--- src/rtl/led_chain_router.sv ---
// +----------------------------------------------------------------------------+
// | led_chain_router                                                           |
// | Splits a WS2812-style LED stream across three strings by LED-word count.   |
// | Rev 1.0 - initial release                                                  |
// +----------------------------------------------------------------------------+
`timescale 1ns/1ps
`default_nettype none

module led_chain_router #(
  parameter int BIT_THRESH   = 30,
  parameter int RESET_CYCLES = 2500,
  parameter int TEST_CYCLES  = 5000,
  parameter int LEDS_PER_CH  = 8,
  parameter int CNT_W        = 16
) (
  input  logic       clk,
  input  logic       reset_n,
  input  logic       data,
  input  logic       exclusive,
  output logic       out0,
  output logic       out1,
  output logic       out2,
  output logic       testmode,
  output logic [1:0] chan,
  output logic       frame_active
);

  localparam int LED_W = (LEDS_PER_CH > 1) ? $clog2(LEDS_PER_CH) : 1;

  localparam logic [CNT_W-1:0] C_THRESH   = CNT_W'(BIT_THRESH);
  localparam logic [CNT_W-1:0] C_RESET    = CNT_W'(RESET_CYCLES);
  localparam logic [CNT_W-1:0] C_TEST     = CNT_W'(TEST_CYCLES);
  localparam logic [4:0]       C_LAST_BIT = 5'd23;
  localparam logic [LED_W-1:0] C_LAST_LED = LED_W'(LEDS_PER_CH - 1);
  localparam logic [1:0]       C_CHAN_END = 2'd3;

  logic             sync1_q, sync1_d;
  logic             data_s_q, data_s_d;
  logic             data_p_q, data_p_d;
  logic [CNT_W-1:0] hi_cnt_q, hi_cnt_d;
  logic [CNT_W-1:0] lo_cnt_q, lo_cnt_d;
  logic [4:0]       bit_cnt_q, bit_cnt_d;
  logic [LED_W-1:0] led_cnt_q, led_cnt_d;
  logic [1:0]       chan_q, chan_d;
  logic             frame_active_q, frame_active_d;
  logic             testmode_q, testmode_d;
  logic [2:0]       out_q, out_d;

  logic rise;
  logic fall;
  logic frame_reset;
  logic broadcast;
  logic bit_val_unused;

  assign rise = data_s_q & ~data_p_q;
  assign fall = ~data_s_q & data_p_q;

  // Decoded bit value: routing depends only on pulse timing, so it is not retained.
  assign bit_val_unused = (hi_cnt_q > C_THRESH);

  always_comb begin
    sync1_d        = data;
    data_s_d       = sync1_q;
    data_p_d       = data_s_q;
    hi_cnt_d       = hi_cnt_q;
    lo_cnt_d       = lo_cnt_q;
    bit_cnt_d      = bit_cnt_q;
    led_cnt_d      = led_cnt_q;
    chan_d         = chan_q;
    frame_active_d = frame_active_q;
    testmode_d     = testmode_q;
    frame_reset    = 1'b0;
    broadcast      = 1'b0;
    out_d          = '0;

    if (rise) begin
      hi_cnt_d = '0;
    end else if (data_s_q && (hi_cnt_q < C_TEST)) begin
      hi_cnt_d = hi_cnt_q + 1'b1;
    end

    if (fall) begin
      lo_cnt_d = '0;
    end else if (!data_s_q && (lo_cnt_q < C_RESET)) begin
      lo_cnt_d = lo_cnt_q + 1'b1;
    end

    // Both thresholds act only on the single cycle the counter first reaches them.
    if ((hi_cnt_d == C_TEST) && (hi_cnt_q != C_TEST)) begin
      testmode_d = 1'b1;
    end
    frame_reset = (lo_cnt_d == C_RESET) && (lo_cnt_q != C_RESET);

    // In test mode (including the entry pulse itself) falls are not counted.
    if (fall && !testmode_q) begin
      frame_active_d = 1'b1;
      if (bit_cnt_q == C_LAST_BIT) begin
        bit_cnt_d = '0;
        if (led_cnt_q == C_LAST_LED) begin
          led_cnt_d = '0;
          if (chan_q != C_CHAN_END) begin
            chan_d = chan_q + 2'd1;
          end
        end else begin
          led_cnt_d = led_cnt_q + 1'b1;
        end
      end else begin
        bit_cnt_d = bit_cnt_q + 5'd1;
      end
    end

    if (frame_reset) begin
      chan_d         = '0;
      led_cnt_d      = '0;
      bit_cnt_d      = '0;
      frame_active_d = 1'b0;
      testmode_d     = 1'b0;
    end

    // chan only moves on a fall cycle, where data_s is low, so no pulse is split.
    broadcast = testmode_q | ~exclusive;
    out_d[0]  = data_s_q & (broadcast | (chan_q == 2'd0));
    out_d[1]  = data_s_q & (broadcast | (chan_q == 2'd1));
    out_d[2]  = data_s_q & (broadcast | (chan_q == 2'd2));
  end

  always_ff @(posedge clk or negedge reset_n) begin
    if (!reset_n) begin
      sync1_q        <= 1'b0;
      data_s_q       <= 1'b0;
      data_p_q       <= 1'b0;
      hi_cnt_q       <= '0;
      lo_cnt_q       <= '0;
      bit_cnt_q      <= '0;
      led_cnt_q      <= '0;
      chan_q         <= '0;
      frame_active_q <= 1'b0;
      testmode_q     <= 1'b0;
      out_q          <= '0;
    end else begin
      sync1_q        <= sync1_d;
      data_s_q       <= data_s_d;
      data_p_q       <= data_p_d;
      hi_cnt_q       <= hi_cnt_d;
      lo_cnt_q       <= lo_cnt_d;
      bit_cnt_q      <= bit_cnt_d;
      led_cnt_q      <= led_cnt_d;
      chan_q         <= chan_d;
      frame_active_q <= frame_active_d;
      testmode_q     <= testmode_d;
      out_q          <= out_d;
    end
  end

  assign out0         = out_q[0];
  assign out1         = out_q[1];
  assign out2         = out_q[2];
  assign testmode     = testmode_q;
  assign chan         = chan_q;
  assign frame_active = frame_active_q;

endmodule

`default_nettype wire

--- config.mk ---
export PLATFORM = asap7
export DESIGN_NAME = led_chain_router
export DESIGN_NICKNAME = d
export VERILOG_FILES = /design/src/rtl/led_chain_router.sv
export SDC_FILE = /design/constraint.sdc
export NUM_CORES = 1
export LEC_CHECK = 0
export BUFFER_PORTS_ARGS = -buffer_cell BUFx2_ASAP7_75t_R
export CORE_MARGIN = 3
export CORE_UTILIZATION = 52
export CORNER = BC
export CTS_BUF_LIST = BUFx8_ASAP7_75t_R
export CTS_CLUSTER_DIAMETER = 20
export DETAILED_ROUTE_END_ITERATION = 7
export PLACE_DENSITY_LB_ADDON = 0.15
export SKIP_CTS_REPAIR_TIMING = 1
export SYNTH_ARGS = -nofsm -noshare
export SYNTH_HDL_FRONTEND = slang
export SYNTH_SLANG_ARGS = --single-unit
--- constraint.sdc ---
# times in ps, capacitances in fF
create_clock -name clk -period 570 [get_ports clk]
set_input_delay 28.5 -clock clk [delete_from_list [all_inputs] [get_ports clk]]
set_output_delay 28.5 -clock clk [all_outputs]
set_load 5 [all_outputs]
* Yosys cells after proc, flatten, opt, wreduce, memory -nomap -nowiden
Cells that the tools add are included.
Operators by class: bitwise operators 12, order comparisons 2, mux-type cells 20, reductions and logical operators 15, eq/ne operators 9, $add $sub $neg 5
Operators by type and width (count):
- 16-bit two-way mux | 4
- 16-bit by 1-bit adder with 16-bit output (second input constant) | 2
- 16-bit by 12-bit equality test with 1-bit output (second input constant) | 1
- 16-bit by 13-bit equality test with 1-bit output (second input constant) | 1
- 16-bit by 12-bit < comparator with 1-bit output (second input constant) | 1
- 16-bit by 13-bit < comparator with 1-bit output (second input constant) | 1
- 16-bit by 12-bit inequality test with 1-bit output (second input constant) | 1
- 16-bit by 13-bit inequality test with 1-bit output (second input constant) | 1
- 5-bit two-way mux | 3
- 3-bit two-way mux | 4
- 2-bit two-way mux | 5
- 2-bit nonzero test | 5
- 5-bit by 1-bit adder with 5-bit output (second input constant) | 1
- 1-bit bitwise AND | 5
- 5-bit equality test (second input constant) | 1
- 1-bit logical AND | 5
- 1-bit two-way mux | 4
- 1-bit bitwise OR | 4
- 4-bit AND reduction | 1
- 3-bit by 1-bit adder with 3-bit output (second input constant) | 1
- 3-bit equality test (second input constant) | 1
- 1-bit NOT | 3
- 2-bit by 1-bit adder with 2-bit output (second input constant) | 1
- 2-bit by 1-bit equality test with 1-bit output (second input constant) | 1
- 5 further kinds | 6
Storage, ports and cells: input port bits 4, flip-flop bits (word level) 50, logic and storage cells 74

* Logic depth before layout (Yosys ltp)
Gate-level depths: netlist of the first run.
depth in word-level cells 8, gate-level depth with buffers 9, gate-level depth less buffers 7

* Least setup slack after synthesis of the first run
Ideal clock, no wire load.
path kind reg2reg, start register testmode_q, in the netlist testmode, end register led_cnt_q[2], setup time 14.5 ps, cell stages (with the launch flop) 8, buffers on the path 0, required time 555.5 ps, slack 319.3 ps, arrival time 236.2 ps, clock period less this slack 250.7 ps, cell sequence DFFASRHQNx1 > INVx1 > OR3x1 > OR3x1 > OR4x1 > OR3x1 > XOR2x2 > AND2x4
On the way: longest elaborated chain between the ends 4
Ends and longest elaborated chain:
- from (decl) | RTL line 46 | logic testmode_q, testmode_d;
- from (signal assigned) | RTL line 150 | testmode_q <= testmode_d;
- 1-bit zero test | RTL line 95 | if (fall && !testmode_q) begin
- 1-bit logical AND | RTL line 95
- 2-bit nonzero test (no source line)
- 2-bit AND reduction (no source line)
- to (signal assigned) | RTL line 147 | led_cnt_q <= led_cnt_d;
- to (decl) | RTL line 43 | logic [LED_W-1:0] led_cnt_q, led_cnt_d;
No other way between the ends. A chain may end at the register's enable or synchronous reset.

* Worst setup path after layout of the first run
start register lo_cnt_q[7], end register frame_active_q, in the netlist frame_active
On the way: longest elaborated chain between the ends 7, elaborated cells between the ends (all ways) 10, classes of those cells add/sub (1); order compare (1); eq/ne (2); mux (3); reduce/logical (3)
Ends and longest elaborated chain:
- from (decl) | RTL line 41 | logic [CNT_W-1:0] lo_cnt_q, lo_cnt_d;
- from (signal assigned) | RTL line 145 | lo_cnt_q <= lo_cnt_d;
- 16-bit by 12-bit < comparator with 1-bit output | RTL line 84 | end else if (!data_s_q && (lo_cnt_q < C_RESET)) begin
- 1-bit logical AND | RTL line 84
- 16-bit two-way mux | RTL line 84
- 16-bit two-way mux | RTL line 82 | if (fall) begin
- 16-bit by 12-bit equality test with 1-bit output | RTL line 92 | frame_reset = (lo_cnt_d == C_RESET) && (lo_cnt_q != C_RESET);
- 1-bit logical AND * | RTL line 92
- 1-bit two-way mux or 2-bit nonzero test (tied branches)
- to (signal assigned) | RTL line 149 | frame_active_q <= frame_active_d;
- to (decl) | RTL line 45 | logic frame_active_q, frame_active_d;
Every way passes the cells marked *; elsewhere a longest branch is shown, timed or not.

==> results.md, run 1 <==
- Largest net degree at the start of global routing: 51
- Kind of critical path: register to register
- Commonest cells in the netlist: DFFASRHQNx1 (50), INVx1 (30), NOR2x1 (20)
- Number of warnings reported in the yosys synthesis log: 1
- Maximum ir drop on the vdd rail: 1960 uV
- Delay-heaviest family, CP: simple AND/OR/NAND/NOR gates
- Upper clock frequency limit: 3480 MHz
- Worst hold slack after final layout: 1.86 ps
- Biggest area consumer among synthesized cells: DFFASRHQNx1
- Crit end category: register
- Buffer type at the clock tree root: BUFx8
- Via count of the first global-routing pass: 2,223
- Hold crit path type: input pin to register
- Worst slew margin: 47.6%
- Status: complete, no violations
- Sum of negative setup slack: 0 ps
- DP Wirelength: 463 um
- H-tree depth: 2
- Data required time at the worst endpoint: 602 ps
- First-pass GRT wire length: 1040 um
- Starting DRT DRC Count: 41
- Dominant synthesized flop cell: DFFASRHQNx1
- Number of pins with negative max-slew slack in the final report: 0
- Number of sinks driven by the clock tree: 50
- Combined global-route utilization of all metal layers: 3.59%
- Max Cap Violations: 0
- Antenna fix cells: 0
- Final count of hold timing violations: 0
- RePlAce Congestion: 0.554
- Later-pin clock latency in the skew report: 37 ps
- CTS tree: done
- Synth Area per Inst: 0.152 um2
- Post-route DRC: 0
- Most repeated cell in the gate-level netlist after synthesis: DFFASRHQNx1
- Total standard cell area after synthesis: 38.9 um2
- Top Ports: 11
- Cts bufs inserted: 5
- Largest fanout of any net on the critical path: 12
- Cells along the critical path: OR4x1 > OR3x2 > AND4x1 > XNOR2x1 > AO22x1 > OR5x1 > AO32x1
- Area Overhead vs Synth: 13.9%
- Post-synthesis cell type count: 35
- Leak: 20.5 nW
- PortBufs: 10
- Total congestion overflow: 0
- Die height: 14.7 um
- Portion of synthesized cell area occupied by the leading cell type: 48.7%
- Critical path's slowest cell: OR5x1
- Final critical-path share of the clock period: 50.4%
- Startpoint type of the worst setup path: register
- Number of vias per cell: 6.45
- Fraction of the core area covered by cells at the end of the flow: 61.7%
- Initial core utilization: 54.2%
- Routed len/inst: 1.63 um
- Share of the yosys chip area belonging to registers: 48.7%
- Die Wd: 14.7 um
- Top cells by area, synth: DFFASRHQNx1 (49%), NOR2x1 (4.5%), AND3x1 (4.3%)
- Arrival time worst endpoint: 319 ps
- Power density normalized to cell area: 6360 mW/mm2
- Clock Skews: 2.57 ps
- Total power after layout: 0.282 mW
- Detail Route Antenna Nets: 0
- Floorplan die area: 215 um2
- Buffer and inverter count on the worst path: 0
- Buffer levels on the longest clock path: 2
- Actual slew at the worst max-slew pin: 168 ps
- Clock slew at reported path FFs: 14 ps
- Row count: 31
- Pre-Repair DR Iteration Count: 4
- Share of post-route cells with drive strength above 1: 20.4%
- Yosys reg bits: 50
- Core region area: 71.9 um2
- Maximum single-stage delay on the critical path: 63 ps
- Nets@finish: 322
- Unrepaired setup endpoints after global routing: no
- Total number of vias: 2,450
- Asr flop ratio synth: 100%
- Detailed-route wire length: 620 um
- Mapped Cells: 256
- Setup-failing EPs final: 0
- Final period demand of the worst path: 287 ps
-- metrics by stage --
stage	cell area, um2	setup WS (ps)	cells
after floorplan	41.1	319	305
after global placement	43.1	292	372
after detailed placement	43.1	287	372
after CTS	44.3	286	379
after global routing	44.3	278	380
final	44.3	283	380
-- final timing paths --
check / startpoint / to / slack [ps] / cells after the start
setup / recovery: lo_cnt_q[7]$_DFF_PN0_ / frame_active$_DFFE_PN0P_ / 283 / 7
hold / removal: data / data_s_d$_DFF_PN0_ / 2 / 2
setup reg to reg: lo_cnt_q[7]$_DFF_PN0_ / frame_active$_DFFE_PN0P_ / 283 / 7
hold reg to reg: data_s_d$_DFF_PN0_ / data_p_d$_DFF_PN0_ / 33 / 1
max in group asynchronous: reset_n / hi_cnt_q[6]$_DFF_PN0_ / 516 / 1
min in group asynchronous: reset_n / bit_cnt_q[3]$_DFFE_PN0P_ / 17 / 1
-- kinds of logic (layout without fill, tap and decap cells) --
group / after synthesis / in the layout / share of synthesized area (%)
compound gates: 31 / 31 / 9.21
flops: 50 / 50 / 48.7
xor+xnor: 16 / 16 / 6.66
simple gates: 122 / 122 / 30.6
buf+inv: 36 / 49 / 4.79
other cells: 1 / 50 / 0.112
-- layout make-up --
class | count | area [um2]
fillers | 354 | 27.5
flip-flops and latches | 50 | 19.0
clock inverters | 1 | 0.0729
inverters | 31 | 1.39
well taps | 62 | 1.81
multi-input cells | 169 | 18.1
clock buffers | 6 | 1.05
tie cells | 50 | 2.19
repair buffers | 11 | 0.802
-- state kept, by name, indices dropped and copies added (netlist names) --
signal	count
data_s_d	1
bit_cnt_q	5
frame_active	1
led_cnt_q	3
testmode	1
hi_cnt_q	16
out_q	3
data_p_q	1
chan	2
data_p_d	1
lo_cnt_q	16
-- power by group --
group	internal [mW]	total [mW]	switching [mW]
sequential	0.107	0.128	0.0207
clock	0.0486	0.0900	0.0414
combinational	0.0377	0.0643	0.0265
total	0.194	0.282	0.0886
-- routing by layer --
metal  GRT usage [%]  routed length [um]  vias up
M7                 0                   0        -
M4             0.959                  47       12
M6                 0                   0        0
M2              8.78                 258     1379
M5             0.600                   9        0
M1                 -                   -      949
M3              7.00                 305      110
-- worst register-to-register path, stage delays in order (launching register included) --
cell	delay [ps]
DFFASRHQNx1	58
OR4x1	36
OR3x2	33
AND4x1	20
XNOR2x1	16
AO22x1	19
OR5x1	63
AO32x1	38
-- cell usage in the layout, fill, tap and decap left out, drive strengths merged, types with 2 or more instances in the layout --
cell | synthesis | final
AND4 | 12 | 12
INV | 31 | 32
OR4 | 10 | 10
OR5 | 3 | 3
XOR2 | 6 | 6
AO21 | 8 | 8
TIEHI | 1 | 50
AO22 | 2 | 2
NAND2 | 15 | 15
OAI21 | 5 | 5
AND2 | 17 | 17
DFFASRHQN | 50 | 50
AND5 | 4 | 4
NAND3 | 2 | 2
AND3 | 21 | 21
OR2 | 4 | 4
AO32 | 2 | 2
OR3 | 11 | 11
BUF | 5 | 17
AOI21 | 3 | 3
AO221 | 2 | 2
NOR3 | 3 | 3
OA211 | 3 | 3
XNOR2 | 10 | 10
NOR2 | 20 | 20
OA21 | 4 | 4
No activity file was read; power rests on OpenSTA's default activity.
==> run 2, diff against run 1 <==
--- a/config.mk
+++ b/config.mk
@@ -5,6 +5,7 @@
 export SDC_FILE = /design/constraint.sdc
 export NUM_CORES = 1
 export LEC_CHECK = 0
+export ABC_AREA = 1
 export BUFFER_PORTS_ARGS = -buffer_cell BUFx2_ASAP7_75t_R
 export CORE_MARGIN = 3
 export CORE_UTILIZATION = 52
==> constraint.sdc (replaced) <==
# times in ps, capacitances in fF
create_clock -name clk -period 270 [get_ports clk]
set_input_delay 13.5 -clock clk [delete_from_list [all_inputs] [get_ports clk]]
set_output_delay 13.5 -clock clk [all_outputs]
set_load 5 [all_outputs]
==> results.md, run 2 <==
- H-tree depth: 2
- Top Ports: 11
- Total congestion overflow: 0
- Synth Area per Inst: 0.129 um2
- Hold crit path type: input pin to async pin
- Share of the yosys chip area belonging to registers: 34.9%
- M4 routing resource usage after global routing: 1.50%
- Crit end category: register
- Worst hold slack after final layout: 1.86 ps
- Startpoint type of the worst setup path: register
- Number of pins with negative max-slew slack in the final report: 0
- Unrepaired setup endpoints after global routing: yes
- Routed len/inst: 1.57 um
- Total standard cell area after synthesis: 54.3 um2
- Clock slew at reported path FFs: 18 ps
- Detailed-route wire length: 954 um
- Buffer levels on the longest clock path: 2
- Worst reg2reg path startpoint: lo_cnt_q[6]$_DFF_PN0_
- Power density normalized to cell area: 9750 mW/mm2
- CTS tree: done
- Die height: 16.2 um
- Final critical-path share of the clock period: 98.6%
- Grt peak-use layer: M2
- First-pass GRT wire length: 1580 um
- Arrival time worst endpoint: 291 ps
- Setup-failing EPs final: 0
- Minimum setup slack among reg-to-reg paths: 4 ps
- Biggest area consumer among synthesized cells: DFFASRHQNx1
- Pre-Repair DR Iteration Count: 2
- Via count of the first global-routing pass: 3,352
- Mapped Cells: 420
- Share of post-route cells with drive strength above 1: 24.9%
- Top cells by area, synth: DFFASRHQNx1 (35%), NAND2x1 (11%), OAI21x1 (8.8%)
- Leak: 36.2 nW
- Portion of synthesized cell area occupied by the leading cell type: 34.9%
- Most frequent standard cell in the layout excluding fill and tap cells: INVx1
- Clock Skews: 2.63 ps
- Commonest cells in the netlist: INVx1 (71), NAND2x1 (67), NOR2x1 (54)
- Detail Route Antenna Nets: 0
- Status: complete, no violations
- Final period demand of the worst path: 266 ps
- Post-layout instance count excluding filler cells: 607
- Registers with the most flip-flops: hi_cnt_q (16), lo_cnt_q (16), bit_cnt_q (5)
- Actual slew at the worst max-slew pin: 171 ps
- Die Wd: 16.2 um
- Cts bufs inserted: 5
- GRT M3 Usage: 8.42%
- Largest fanout of any net on the critical path: 8
- Nets@finish: 538
- Upper clock frequency limit: 3760 MHz
- Antenna fix cells: 0
- Starting DRT DRC Count: 65
- Fraction of M2 tracks used by global routing: 10.7%
- Dominant synthesized flop cell: DFFASRHQNx1
- Total power after layout: 0.636 mW
- Standard cell area after detailed placement: 62.4 um2
- Reg-to-reg endpoint: chan[0]$_DFFE_PN0P_
- Worst slew margin: 46.6%
- Fraction of the core area covered by cells at the end of the flow: 66.1%
- Count of placed standard cells including taps: 585
- Later-pin clock latency in the skew report: 39 ps
- Sum of negative setup slack: 0 ps
- Combined global-route utilization of all metal layers: 4.39%
- Number of vias per cell: 6.06
- Initial core utilization: 55.1%
- Post-route design area: 65.2 um2
- Core region area: 98.7 um2
- RePlAce Congestion: 0.542
- Post-route DRC: 0
- Number of sinks driven by the clock tree: 50
- Yosys reg bits: 50
- Floorplan die area: 263 um2
- Most frequent cells in the layout: INVx1 (71), NAND2x1 (62), NOR2x1 (53)
- Area Overhead vs Synth: 20.1%
- Post-synthesis cell type count: 31
- Post-placement setup slack: -3.02 ps
- Total number of vias: 3,681
- PortBufs: 10
- Number of warnings reported in the yosys synthesis log: 1
- Crit path setup slack, layout: 3.80 ps
- Data required time at the worst endpoint: 295 ps
- Row count: 36
- Final count of hold timing violations: 0
- Asr flop ratio synth: 100%
- Maximum ir drop on the vdd rail: 4040 uV
- Buffer type at the clock tree root: BUFx8
- DP Wirelength: 761 um
- Kind of critical path: register to register
- Largest net degree at the start of global routing: 51
- Most repeated cell in the gate-level netlist after synthesis: INVx1
- Max Cap Violations: 0
- Worst reg2reg path depth: 12
[run 2: changes by cell type after synthesis, sizes merged, moves of 10 or more]
cell	change
XNOR2	-10
INV	+44
OAI21	+36
NAND2	+59
NOR2	+42
AOI21	+25
OR3	-10
NAND3	+12
[run 2: cells by family (layout without fill, tap and decap cells)]
kind of cell	count (synthesis)	in the layout	share of synthesized area [%]
flip-flops	50	50	34.9
XOR/XNOR	14	14	4.13
AO/OA/AOI/OAI	83	83	17.6
AND/OR/NAND/NOR	189	189	35.3
buffers and inverters	83	149	8.08
other	1	50	0.0805
[run 2: layout make-up]
cell class                      count  area (um2)
Fill cell                         541        33.4
Multi-Input combinational cell    286        31.3
Sequential cell                    50        19.0
Timing Repair Buffer               66        5.98
Inverter                           75        3.44
Tie cell                           50        2.19
Tap cell                           72        2.10
Clock buffer                        6        1.05
Clock inverter                      2       0.190
[run 2: worst max-delay path by stage]
stage | to | depth (start not counted) | startpoint
floorplan | chan[0]$_DFFE_PN0P_ | 13 | lo_cnt_q[7]$_DFF_PN0_
global placement | chan[1]$_DFFE_PN0P_ | 13 | lo_cnt_q[10]$_DFF_PN0_
detailed placement | chan[0]$_DFFE_PN0P_ | 13 | lo_cnt_q[10]$_DFF_PN0_
CTS | chan[0]$_DFFE_PN0P_ | 13 | lo_cnt_q[10]$_DFF_PN0_
global route | chan[0]$_DFFE_PN0P_ | 12 | lo_cnt_q[6]$_DFF_PN0_
finish | chan[0]$_DFFE_PN0P_ | 12 | lo_cnt_q[6]$_DFF_PN0_
[run 2: layer usage]
layer | up-vias | wire length (um)
M1 | 1488 | -
M2 | 2058 | 396
M3 | 126 | 472
M4 | 9 | 73
M5 | 0 | 11
M6 | 0 | 0
M7 | - | 0
[run 2: power by group]
group / internal, mW / switching (mW) / total (mW)
clock network: 0.106 / 0.0987 / 0.205
registers: 0.211 / 0.0195 / 0.231
logic: 0.0861 / 0.114 / 0.201
[run 2: worst max-delay path: stages (launching register included)]
cell         delay [ps]
DFFASRHQNx1          50
NOR2x1               20
OAI21x1              16
NOR2x2               13
NOR2x2               20
BUFx6f               20
AOI21x1               9
AOI21x1              11
NAND2x1              18
NOR3x2               16
AOI22x1              30
OAI21x1              14
NAND2x2              11
==> run 3, diff against run 2 <==
--- a/config.mk
+++ b/config.mk
@@ -5,7 +5,7 @@
 export SDC_FILE = /design/constraint.sdc
 export NUM_CORES = 1
 export LEC_CHECK = 0
-export ABC_AREA = 1
+export ABC_AREA = 0
 export BUFFER_PORTS_ARGS = -buffer_cell BUFx2_ASAP7_75t_R
 export CORE_MARGIN = 3
 export CORE_UTILIZATION = 52
@@ -13,6 +13,7 @@
 export CTS_BUF_LIST = BUFx8_ASAP7_75t_R
 export CTS_CLUSTER_DIAMETER = 20
 export DETAILED_ROUTE_END_ITERATION = 7
+export MAX_ROUTING_LAYER = M5
 export PLACE_DENSITY_LB_ADDON = 0.15
 export SKIP_CTS_REPAIR_TIMING = 1
 export SYNTH_ARGS = -nofsm -noshare
==> results.md, run 3 (same netlist as run 1, synthesis figures left out) <==
- CTS tree: done
- Row count: 31
- Worst slew margin: 48.5%
- Die height: 14.7 um
- Total congestion overflow: 0
- Final count of hold timing violations: 0
- Nets@finish: 336
- Count of placed standard cells including taps: 383
- Via count of the first global-routing pass: 2,344
- Final period demand of the worst path: 260 ps
- Arrival time worst endpoint: 284 ps
- Post-layout instance count excluding filler cells: 395
- RePlAce Congestion: 0.593
- Largest net degree at the start of global routing: 51
- Later-pin clock latency in the skew report: 38 ps
- DP Wirelength: 491 um
- Power density normalized to cell area: 13,200 mW/mm2
- Detail Route Antenna Nets: 0
- First-pass GRT wire length: 1090 um
- Kind of critical path: register to register
- Initial core utilization: 54.2%
- Registers with the most flip-flops: hi_cnt_q (16), lo_cnt_q (16), bit_cnt_q (5)
- Crit end category: register
- Most frequent cells in the layout: DFFASRHQNx1 (50), TIEHIx1 (50), INVx1 (31)
- H-tree depth: 2
- Post-placement setup slack: 13.2 ps
- Largest fanout of any net on the critical path: 11
- Buffer levels on the longest clock path: 2
- Cts bufs inserted: 5
- Detailed-route wire length: 643 um
- Leak: 21.9 nW
- PortBufs: 10
- Maximum ir drop on the vdd rail: 4580 uV
- Die Wd: 14.7 um
- Number of pins with negative max-slew slack in the final report: 0
- Upper clock frequency limit: 3850 MHz
- Status: complete, no violations
- Antenna fix cells: 0
- Crit path setup slack, layout: 10.4 ps
- Number of sinks driven by the clock tree: 50
- Starting DRT DRC Count: 61
- Max Cap Violations: 0
- Total number of vias: 2,497
- Pre-Repair DR Iteration Count: 4
- Hold crit path type: input pin to async pin
- Sum of negative setup slack: 0 ps
- Setup-failing EPs final: 0
- Top Ports: 11
- Buffer type at the clock tree root: BUFx8
- Floorplan die area: 215 um2
- Number of vias per cell: 6.32
- Final critical-path share of the clock period: 96.1%
- Startpoint type of the worst setup path: register
- Unrepaired setup endpoints after global routing: no
- Clock slew at reported path FFs: 14 ps
- Actual slew at the worst max-slew pin: 165 ps
- Post-route DRC: 0
- Data required time at the worst endpoint: 294 ps
- Area Overhead vs Synth: 16.8%
- Share of post-route cells with drive strength above 1: 23.7%
- Clock Skews: 2.52 ps
- Routed len/inst: 1.63 um
- Core region area: 71.9 um2
- Combined global-route utilization of all metal layers: 4.93%
-- run 3: cell types whose count changed in the layout (fill, tap and decap cells not counted), sizes merged, moves of 12 or more --
cell / change
NOR2: -42
AOI21: -25
NAND2: -59
BUF: -42
NAND3: -12
OAI21: -36
INV: -43
-- run 3: cell type report --
| cell class | count | area, um2 |
|---|---|---|
| fillers | 414 | 26.4 |
| flip-flops and latches | 50 | 19.0 |
| multi-input cells | 169 | 18.1 |
| tie cells | 50 | 2.19 |
| repair buffers | 25 | 1.98 |
| well taps | 62 | 1.81 |
| inverters | 31 | 1.39 |
| clock buffers | 5 | 0.875 |
| clock inverters | 3 | 0.204 |
-- run 3: metrics by stage --
step	hold slack, ps	instance area, um2	power (mW)	util (%)
finish	1.69	45.5	0.599	63.3
detailed placement	14.8	44.1	0.419	61.4
global placement	14.8	44.1	0.416	61.4
CTS	-25.6	45.2	0.600	62.9
global route	9.48	45.5	0.617	63.3
floorplan	-3.40	41.1	0.398	-
-- run 3: worst paths after layout --
path                                         from                  endpoint  slack [ps]  cells past startpoint
max                        lo_cnt_q[12]$_DFF_PN0_  led_cnt_q[1]$_DFFE_PN0P_          10                      8
min                                       reset_n  led_cnt_q[2]$_DFFE_PN0P_           2                      1
max reg2reg                lo_cnt_q[12]$_DFF_PN0_  led_cnt_q[1]$_DFFE_PN0P_          10                      8
min reg2reg                    data_s_d$_DFF_PN0_        data_p_d$_DFF_PN0_          32                      1
max in group asynchronous                 reset_n    lo_cnt_q[14]$_DFF_PN0_         233                      1
min in group clk                        exclusive        out_q[1]$_DFF_PN0_           9                      4
-- run 3: worst max-delay path, stage by stage (launching register included) --
cell,delay [ps]
DFFASRHQNx1,45
AND4x1,29
AND3x1,33
AND5x1,35
XNOR2x2,26
NAND2x1,9
OR5x1,20
BUFx3,22
AND3x2,24
-- run 3: where the power goes --
part	total (mW)	leakage (nW)	switching, mW	internal [mW]
logic	0.156	15.8	0.0692	0.0864
registers	0.261	5.24	0.0344	0.226
clock network	0.183	0.892	0.0933	0.0893
total	0.599	21.9	0.197	0.402
-- run 3: routing by layer --
layer / vias to the layer above / routed length, um / track usage (%)
M6: 0 / 0 / -
M3: 81 / 328 / 7.74
M1: 977 / - / -
M2: 1431 / 267 / 8.81
M7: - / 0 / -
M4: 8 / 38 / 1.01
M5: 0 / 9 / 0.712
